[config.mk]
export PLATFORM = asap7
export DESIGN_NAME = mac_psum_accum
export DESIGN_NICKNAME = d
export VERILOG_FILES = /design/src/rtl/mac_psum_accum.sv
export SDC_FILE = /design/constraint.sdc
export NUM_CORES = 1
export LEC_CHECK = 0
export BUFFER_PORTS_ARGS = -buffer_cell BUFx2_ASAP7_75t_R
export CORE_ASPECT_RATIO = 0.9
export CORE_UTILIZATION = 45
export CORNER = TC
export CTS_CLUSTER_DIAMETER = 20
export DETAILED_ROUTE_END_ITERATION = 10
export PLACE_DENSITY = 0.75
export SETUP_SLACK_MARGIN = 5.0
export SYNTH_ARGS = -nofsm -noshare
export SYNTH_HDL_FRONTEND = slang
export SYNTH_SLANG_ARGS = --single-unit
[constraint.sdc]
# times in ps, capacitances in fF
create_clock -name i_clk -period 270 [get_ports i_clk]
set_input_delay 54 -clock i_clk [delete_from_list [all_inputs] [get_ports i_clk]]
set_output_delay 54 -clock i_clk [all_outputs]
set_load 10 [all_outputs]
[src/rtl/mac_psum_accum.sv]
// Partial-sum sequencer/accumulator behind the mac stage: runs one N-beat job, then hands the
// final sum to writeback over valid/ready. Optional output requantisation via OUT_REQUANT_EN.
module mac_psum_accum #(
   parameter int unsigned BEAT_W = 8,
   parameter int unsigned PSUM_W = 24
) (
   input  logic              i_clk,
   input  logic              i_rst_n,
   input  logic              i_start,
   input  logic [1:0]        i_mode,
   input  logic [BEAT_W-1:0] i_num_beats,
`ifdef OUT_REQUANT_EN
   input  logic [4:0]        i_shift,
`endif
   input  logic              i_in_valid,
   output logic              o_in_ready,
   output logic [1:0]        o_mode,
   output logic [PSUM_W-1:0] o_psum,
   input  logic [PSUM_W-1:0] i_mac_result,
   output logic              o_out_valid,
   input  logic              i_out_ready,
   output logic [PSUM_W-1:0] o_out_data,
   output logic              o_busy,
   output logic              o_err
);

   localparam logic [1:0] ModeInt8 = 2'd0;

   typedef enum logic [1:0] {StIdle, StAccum, StDone} state_e;

   state_e            state_q;
   logic [PSUM_W-1:0] acc_q;
   logic [BEAT_W-1:0] cnt_q;
   logic [1:0]        mode_q;
   logic              err_q;
   logic              accept_start;

   // A start is only taken from IDLE, or from DONE in the same cycle the result is consumed.
   assign accept_start = i_start &
                         ((state_q == StIdle) | ((state_q == StDone) & i_out_ready));

`ifdef OUT_REQUANT_EN
   logic [4:0]        shift_q;
   logic [PSUM_W-1:0] out_q;

   function automatic logic [PSUM_W-1:0] requant(input logic [PSUM_W-1:0] val,
                                                 input logic [4:0]        sh);
      logic signed [63:0] wide;
      logic signed [63:0] rnd;
      logic        [7:0]  s8;
      wide = {{(64 - PSUM_W){val[PSUM_W-1]}}, val};
      rnd  = wide + ((sh != 5'd0) ? (64'sd1 <<< (sh - 5'd1)) : 64'sd0);
      rnd  = rnd >>> sh;
      if (rnd > 64'sd127) begin
         s8 = 8'h7f;
      end else if (rnd < -64'sd128) begin
         s8 = 8'h80;
      end else begin
         s8 = rnd[7:0];
      end
      return {{(PSUM_W - 8){s8[7]}}, s8};
   endfunction
`endif

   always_ff @(posedge i_clk or negedge i_rst_n) begin
      if (!i_rst_n) begin
         state_q <= StIdle;
         acc_q   <= '0;
         cnt_q   <= '0;
         mode_q  <= ModeInt8;
         err_q   <= 1'b0;
`ifdef OUT_REQUANT_EN
         shift_q <= '0;
         out_q   <= '0;
`endif
      end else begin
         err_q <= i_start & ~accept_start;
         if (accept_start) begin
            mode_q  <= i_mode;
            cnt_q   <= i_num_beats;
            acc_q   <= '0;
            state_q <= (i_num_beats == '0) ? StDone : StAccum;
`ifdef OUT_REQUANT_EN
            shift_q <= i_shift;
            // Rounding term is always below 2^shift, so a zero accumulator requantises to zero.
            out_q   <= '0;
`endif
         end else begin
            unique case (state_q)
               StAccum: begin
                  if (i_in_valid) begin
                     acc_q <= i_mac_result;
                     cnt_q <= cnt_q - BEAT_W'(1);
                     if (cnt_q == BEAT_W'(1)) begin
                        state_q <= StDone;
`ifdef OUT_REQUANT_EN
                        out_q   <= requant(i_mac_result, shift_q);
`endif
                     end
                  end
               end
               StDone: begin
                  if (i_out_ready) begin
                     state_q <= StIdle;
                  end
               end
               default: begin
               end
            endcase
         end
      end
   end

   assign o_in_ready  = (state_q == StAccum);
   assign o_out_valid = (state_q == StDone);
   assign o_busy      = (state_q != StIdle);
   assign o_err       = err_q;
   assign o_mode      = mode_q;
   assign o_psum      = acc_q;
`ifdef OUT_REQUANT_EN
   assign o_out_data  = out_q;
`else
   assign o_out_data  = acc_q;
`endif

endmodule

==> impl_results.md, run 1 <==
* Status: complete, no violations
* Core ar. at 64.5 um^2
* Peak VDD IR at 1.62 mV
* Syn Inst Count at 215
* DRC Markers at 0
* Clock skew at 5.08 ps
* LEAKAGE at 37.0 nW
* Root Buffer: BUFx2
* GP Congestion at 0.522
* Worst slack, placed at 13.2 ps
* RSZ-0062 raised after global routing: true
* Via-to-Cell Ratio at 6.08
* Largest net degree at the start of global routing at 38
* Routed WL per cell at 1.71 um
* CTS Sinks at 37
* Post-Syn Area at 29.9 um^2
* Critical path type: reg -> out
* Dpl hpwl at 473 um
* Worst EP required at 216 ps
* Number of diodes at 0
* Grt ovf at 0
* R2R Setup Slk at 11 ps
* Setup ws final at 9.18 ps
* Syn Area/Cell at 0.139 um^2
* Total Nets Final at 364
* Worst skew pair latency at 52 ps
* DRT iter0 DRCs at 52
* Yosys top cell area share at 46.9%
* Final Hold Viols at 0
* Slew headroom at 47.9%
* Pre-antenna DRT Iters at 3
* Slowest-stage cell, CP: DFFASRHQNx1
* Vert. Die Dim at 9.73 um
* Min-Delay Path Class: in -> reg
* PortBufs at 92
* Post-synthesis register bit count at 37
* H-tree depth at 2
* Setup crit start kind: flip-flop
* Unique masters post-synth at 29
* GRT Overall Usage at 7.77%
* Critical Path Fanout Max at 4
* Vias in the first global route at 2,197
* CP endpoint: o_out_valid
* Critical path's largest stage delay at 81 ps
* I/O pin count at 93
* Power density over cell area at 6130 mW/mm^2
* Seq/Total Area, Yosys at 46.9%
* Die X at 10.6 um
* Yosys top cell by area: DFFASRHQNx1
* CTS tree: built
* CP arrival at 207 ps
* Slew Limit Fails at 0
* Num CTS Buffers at 5
* Via Count at 2,316
* Share of cells above drive strength 1 at 41.8%
* Die Area at 103 um^2
* Synth top area cells: DFFASRHQNx1 47%, AO32x1 9.8%, BUFx2 8.3%
* Setup_tns at 0 ps
* Post-route antenna net violation count at 0
* Starting Density at 46.3%
* First-pass GRT wire length at 1030 um
* Final period util at 96.6%
* Row count at 28
* Main synth FF type: DFFASRHQNx1
* Crit end category: primary output
* Reg clk slew, reported paths at 32 ps
* Tmin final at 261 ps
* Crit Reg-Reg Startpoint: state_q[0]
* Worst slew pin tran at 167 ps
* CTS max path bufs at 2
* Cell Chain, Critical Path: BUFx3 -> AND2x4 -> BUFx12f
* Yosys warns at 1
* RR Endpoint: state_q[1]
* Fmax at 3.83 GHz
* Hold buffer count at CTS at 0
* # setup viols final at 0
* Worst Setup SP: state_q[0]
* Register-to-Register Path Depth at 5
* Max Cap Violations at 0
* P&R area growth vs syn at 30.5%
* Detailed Route WL at 653 um
* Post-synth ARST share at 100%
-- how the worst min path moves through the flow --
stage                                start  cells past startpoint        endpoint  slack, ps
after floorplan                    i_rst_n                      0        cnt_q[0]         33
after global placement            cnt_q[2]                      1        cnt_q[2]         69
after detailed placement          cnt_q[2]                      1        cnt_q[2]         70
after CTS                  i_mac_result[5]                      2   o_out_data[5]         18
final                     i_mac_result[17]                      2  o_out_data[17]         19
after global routing       i_mac_result[5]                      2   o_out_data[5]         15
-- flip-flops by register name, summed over array words and instances (netlist names) --
signal      flops
o_out_data     24
cnt_q           8
o_mode          2
state_q         2
o_err           1
-- area by class of cell --
type,count,area [um^2]
tie,37,1.62
sequential,37,14.0
tap,56,1.63
timing repair buffer,106,8.30
inverter,35,1.56
fill,352,25.5
clock buffer,7,0.612
multi-input combinational,103,11.3
-- cell families (layout without fill, tap and decap cells) --
family          after synthesis  count (layout)  synth area share [%]
xor+xnor                      4               4                  2.15
simple gates                 52              52                  16.3
other cells                   1              37                 0.146
buf+inv                      74             148                  15.6
flops                        37              37                  46.9
compound gates               47              47                  18.9
-- power breakdown --
part / switching (mW) / internal [mW]
Sequential: 0.0000605 / 0.133
Combinational: 0.0130 / 0.00819
Clock: 0.0498 / 0.0349
-- synth_stat cells (2+ instances only) --
master / number
AND2x2: 10
AND3x1: 2
AND4x1: 4
AND5x1: 4
AO21x1: 7
AO32x1: 25
AOI211x1: 4
AOI21x1: 2
BUFx2: 34
BUFx3: 2
BUFx6f: 3
DFFASRHQNx1: 37
INVx1: 34
NOR2x1: 25
OAI21x1: 3
OR2x2: 2
OR4x1: 2
XNOR2x2: 4
-- critical path, delay by kind of cell, from the launching register on --
family / cells / cell delay, ps
AND/OR/NAND/NOR: 1 / 21
buffers and inverters: 2 / 51
flip-flops: 1 / 81
-- layer usage --
metal / wire [um] / vias up / track usage [%] / part of all wire (%)
M1: - / 885 / - / -
M2: 224 / 1208 / 17.1 / 34
M3: 293 / 181 / 13.8 / 45
M4: 94 / 42 / 4.04 / 14
M5: 40 / 0 / 3.64 / 6.1
M6: 0 / 0 / 0 / 0
M7: 0 / - / 0 / 0
-- through the flow --
step / instances / util [%] / hold WS, ps / cell area [um^2] / total power [mW]
final: 381 / 60.5 / 19.3 / 39.0 / 0.239
after global routing: 381 / 60.5 / 15.1 / 39.0 / 0.246
after CTS: 381 / 60.0 / 17.5 / 38.7 / 0.241
after detailed placement: 368 / 58.1 / 69.8 / 37.5 / 0.159
after global placement: 368 / 58.1 / 69.4 / 37.5 / 0.159
after floorplan: 251 / - / 32.8 / 31.5 / 0.145
-- what timing repair did --
| item | 4_1_cts | 5_1_grt |
|---|---|---|
| gates resized for setup | 5 | 6 |
| setup buffers | 6 | 0 |
| pin swaps | 0 | 0 |
| setup endpoints to repair | 3 | 27 |
-- cells in the final DEF, fill, tap and decap left out --
master       count
BUFx2           95
DFFASRHQNx1     37
TIEHIx1         37
INVx1           34
NOR2x1          25
AO32x1          25
BUFx3           13
AND2x2           9
AO21x1           7
AND5x1           4
AND4x1           4
AOI211x1         4
XNOR2x2          4
OAI21x1          3
AND3x1           2
OR4x1            2
AOI21x1          2
BUFx6f           2
NAND2x1          1
AND2x4           1
INVx3            1
OR2x4            1
AND3x4           1
OA211x2          1
AO31x2           1
OR3x1            1
AO21x2           1
OA21x2           1
OR2x2            1
OA22x2           1
AO221x1          1
BUFx8            1
BUFx12f          1
BUFx4f           1
Note: power is estimated with default switching activity, not from simulation.
==> inputs of run 2 (changes only) <==
--- a/config.mk
+++ b/config.mk
@@ -5,13 +5,14 @@
 export SDC_FILE = /design/constraint.sdc
 export NUM_CORES = 1
 export LEC_CHECK = 0
+export ABC_AREA = 1
 export BUFFER_PORTS_ARGS = -buffer_cell BUFx2_ASAP7_75t_R
 export CORE_ASPECT_RATIO = 0.9
-export CORE_UTILIZATION = 45
+export CORE_UTILIZATION = 40
 export CORNER = TC
 export CTS_CLUSTER_DIAMETER = 20
 export DETAILED_ROUTE_END_ITERATION = 10
-export PLACE_DENSITY = 0.75
+export PLACE_DENSITY = 0.68
 export SETUP_SLACK_MARGIN = 5.0
 export SYNTH_ARGS = -nofsm -noshare
 export SYNTH_HDL_FRONTEND = slang
==> constraint.sdc (replaced) <==
# times in ps, capacitances in fF
create_clock -name i_clk -period 300 [get_ports i_clk]
set_input_delay 60 -clock i_clk [delete_from_list [all_inputs] [get_ports i_clk]]
set_output_delay 60 -clock i_clk [all_outputs]
set_load 10 [all_outputs]
==> run 2 against run 1 <==
- synthesized area grew 2.9%
- first-iteration DRC count decreased by 3.8%
- non-clock buffer count decreased by 9
- register-to-register slack better by 16 ps
- count of clock-buffer cells in the layout is 1 higher
- die area grew 13%
- via count fell by 3.5%
- clock power up 19%
- power is 14% lower
- final cell count increased by 1.8%
- worst hold slack gained 1.6 ps
- critical endpoint unchanged
- highest routed layer unchanged
==> impl_results.md, run 2 <==
* Peak VDD IR at 1.89 mV
* Critical path type: reg -> out
* Crit end category: primary output
* I/O pin count at 93
* Filler cells at 437
* CTS tree: built
* Die Area at 116 um^2
* Synth top area cells: DFFASRHQNx1 46%, AO22x2 9.5%, BUFx2 6.4%
* PortBufs at 92
* Starting Density at 41.4%
* Power density over cell area at 5200 mW/mm^2
* CTS Sinks at 37
* CP arrival at 214 ps
* Pre-antenna DRT Iters at 2
* Cell Chain, Critical Path: NOR2x1 -> BUFx2
* LEAKAGE at 33.9 nW
* Reg clk slew, reported paths at 35 ps
* Detailed Route WL at 635 um
* Final period util at 91.5%
* Final Core Density at 53.3%
* Slew headroom at 46.2%
* Dpl hpwl at 491 um
* GRT Overall Usage at 6.72%
* Seq/Total Area, Yosys at 45.6%
* Setup crit start kind: flip-flop
* P&R area growth vs syn at 28.8%
* Status: complete, no violations
* Min-Delay Path Class: in -> reg
* Tmin final at 274 ps
* Syn Inst Count at 219
* H-tree depth at 2
* Synth top cells by count: 37 x DFFASRHQNx1, 37 x INVx1, 27 x BUFx2
* Unique masters post-synth at 26
* DRT iter0 DRCs at 50
* Slew Limit Fails at 0
* Max reg flops at 24
* Slowest-stage cell, CP: DFFASRHQNx1
* Main synth FF type: DFFASRHQNx1
* Die X at 11.2 um
* Yosys warns at 1
* DRC Markers at 0
* CTS max path bufs at 2
* Core ar. at 74.4 um^2
* Worst skew pair latency at 52 ps
* Critical Path Fanout Max at 5
* Post-synthesis register bit count at 37
* Max Cap Violations at 0
* Grt ovf at 0
* Most common cell after layout, fill and taps aside: BUFx2
* Post-route antenna net violation count at 0
* Critical path's largest stage delay at 85 ps
* Clock skew at 4.93 ps
* Largest net degree at the start of global routing at 38
* Hold buffer count at CTS at 0
* Total Nets Final at 366
* Syn Area/Cell at 0.140 um^2
* First-pass GRT wire length at 1010 um
* Routed WL per cell at 1.64 um
* Worst slew pin tran at 172 ps
* Vias in the first global route at 2,165
* Root Buffer: BUFx2
* Final Hold Viols at 0
* GP Congestion at 0.514
* Yosys top cell by area: DFFASRHQNx1
* Post-synth ARST share at 100%
* Via-to-Cell Ratio at 5.76
* Num CTS Buffers at 5
* Number of diodes at 0
* RSZ-0062 raised after global routing: false
* Row count at 30
* # setup viols final at 0
* Vert. Die Dim at 10.3 um
* Worst EP required at 240 ps
* Resized Gates After CTS at 0
* Via Count at 2,235
* Yosys top cell area share at 45.6%
* Share of cells above drive strength 1 at 44.2%
* Most frequent cells in the layout: 97 x BUFx2, 37 x INVx1, 37 x DFFASRHQNx1, 37 x TIEHIx1, 20 x AO22x2
* Fmax at 3.64 GHz
* Setup_tns at 0 ps
* Post-Syn Area at 30.8 um^2
[run 2: cell families (layout without fill, tap and decap cells)]
logic type	Yosys count	after routing	synth area share (%)
flip-flops	37	37	45.6
AND/OR/NAND/NOR	56	56	17.4
AO/OA/AOI/OAI	51	51	21.5
buffers and inverters	72	145	14.3
other	1	37	0.142
XOR/XNOR	2	2	1.04
[run 2: where the power goes]
part	switching (mW)	total, mW	leakage [nW]	internal [mW]
registers	0.0000523	0.0860	5.62	0.0860
clock network	0.0482	0.101	1.13	0.0531
logic	0.0111	0.0186	27.2	0.00744
total	0.0594	0.206	33.9	0.147
[run 2: what timing repair did]
action,CTS,global route
endpoints found under the setup margin,0,1
setup buffers,0,2
hold endpoints to repair,0,0
[run 2: final cells by class]
| cell class | instances | area, um^2 | area share, % |
|---|---|---|---|
| Tie cell | 37 | 1.62 | 4.08 |
| Multi-Input combinational cell | 109 | 12.3 | 31.1 |
| Timing Repair Buffer | 97 | 7.20 | 18.2 |
| Tap cell | 60 | 1.75 | 4.42 |
| Inverter | 40 | 1.81 | 4.56 |
| Clock buffer | 8 | 0.919 | 2.32 |
| Sequential cell | 37 | 14.0 | 35.4 |
[run 2: routing by layer]
layer	vias up	track usage [%]	wire [um]	part of all wire, %
M3	140	11.8	270	43
M5	0	2.73	37	5.8
M6	0	0	0	0
M2	1203	15.2	247	39
M7	-	0	0	0
M1	848	-	-	-
M4	44	3.64	80	13
[run 2: worst paths after layout]
path	start	end	slack (ps)	cells past startpoint
worst max-delay path	state_q[1]	o_out_valid	26	2
worst min-delay path	i_mac_result[1]	o_out_data[1]	21	2
worst max register to register	state_q[0]	o_out_data[10]	27	6
worst min register to register	cnt_q[1]	cnt_q[1]	67	1
max in group asynchronous	i_rst_n	cnt_q[3]	230	1
min in group asynchronous	i_rst_n	o_out_data[16]	32	1
[run 2: stage by stage]
step	worst slack, ps	total power, mW	cells	area, um^2	hold WS, ps
6_report	25.6	0.206	388	39.6	20.9
5_1_grt	16.2	0.213	388	39.6	16.4
4_1_cts	5.72	0.207	386	39.4	19.6
3_5_place_dp	31.5	0.108	378	38.5	69.0
3_3_place_gp	34.4	0.108	378	38.5	67.7
2_1_floorplan	32.8	0.0949	255	32.3	38.8
[run 2: critical path: cells and delay by family, from the launching register on]
family                 cells  cell delay, ps
flip-flops                 1              85
buffers and inverters      1              44
AND/OR/NAND/NOR            1              32
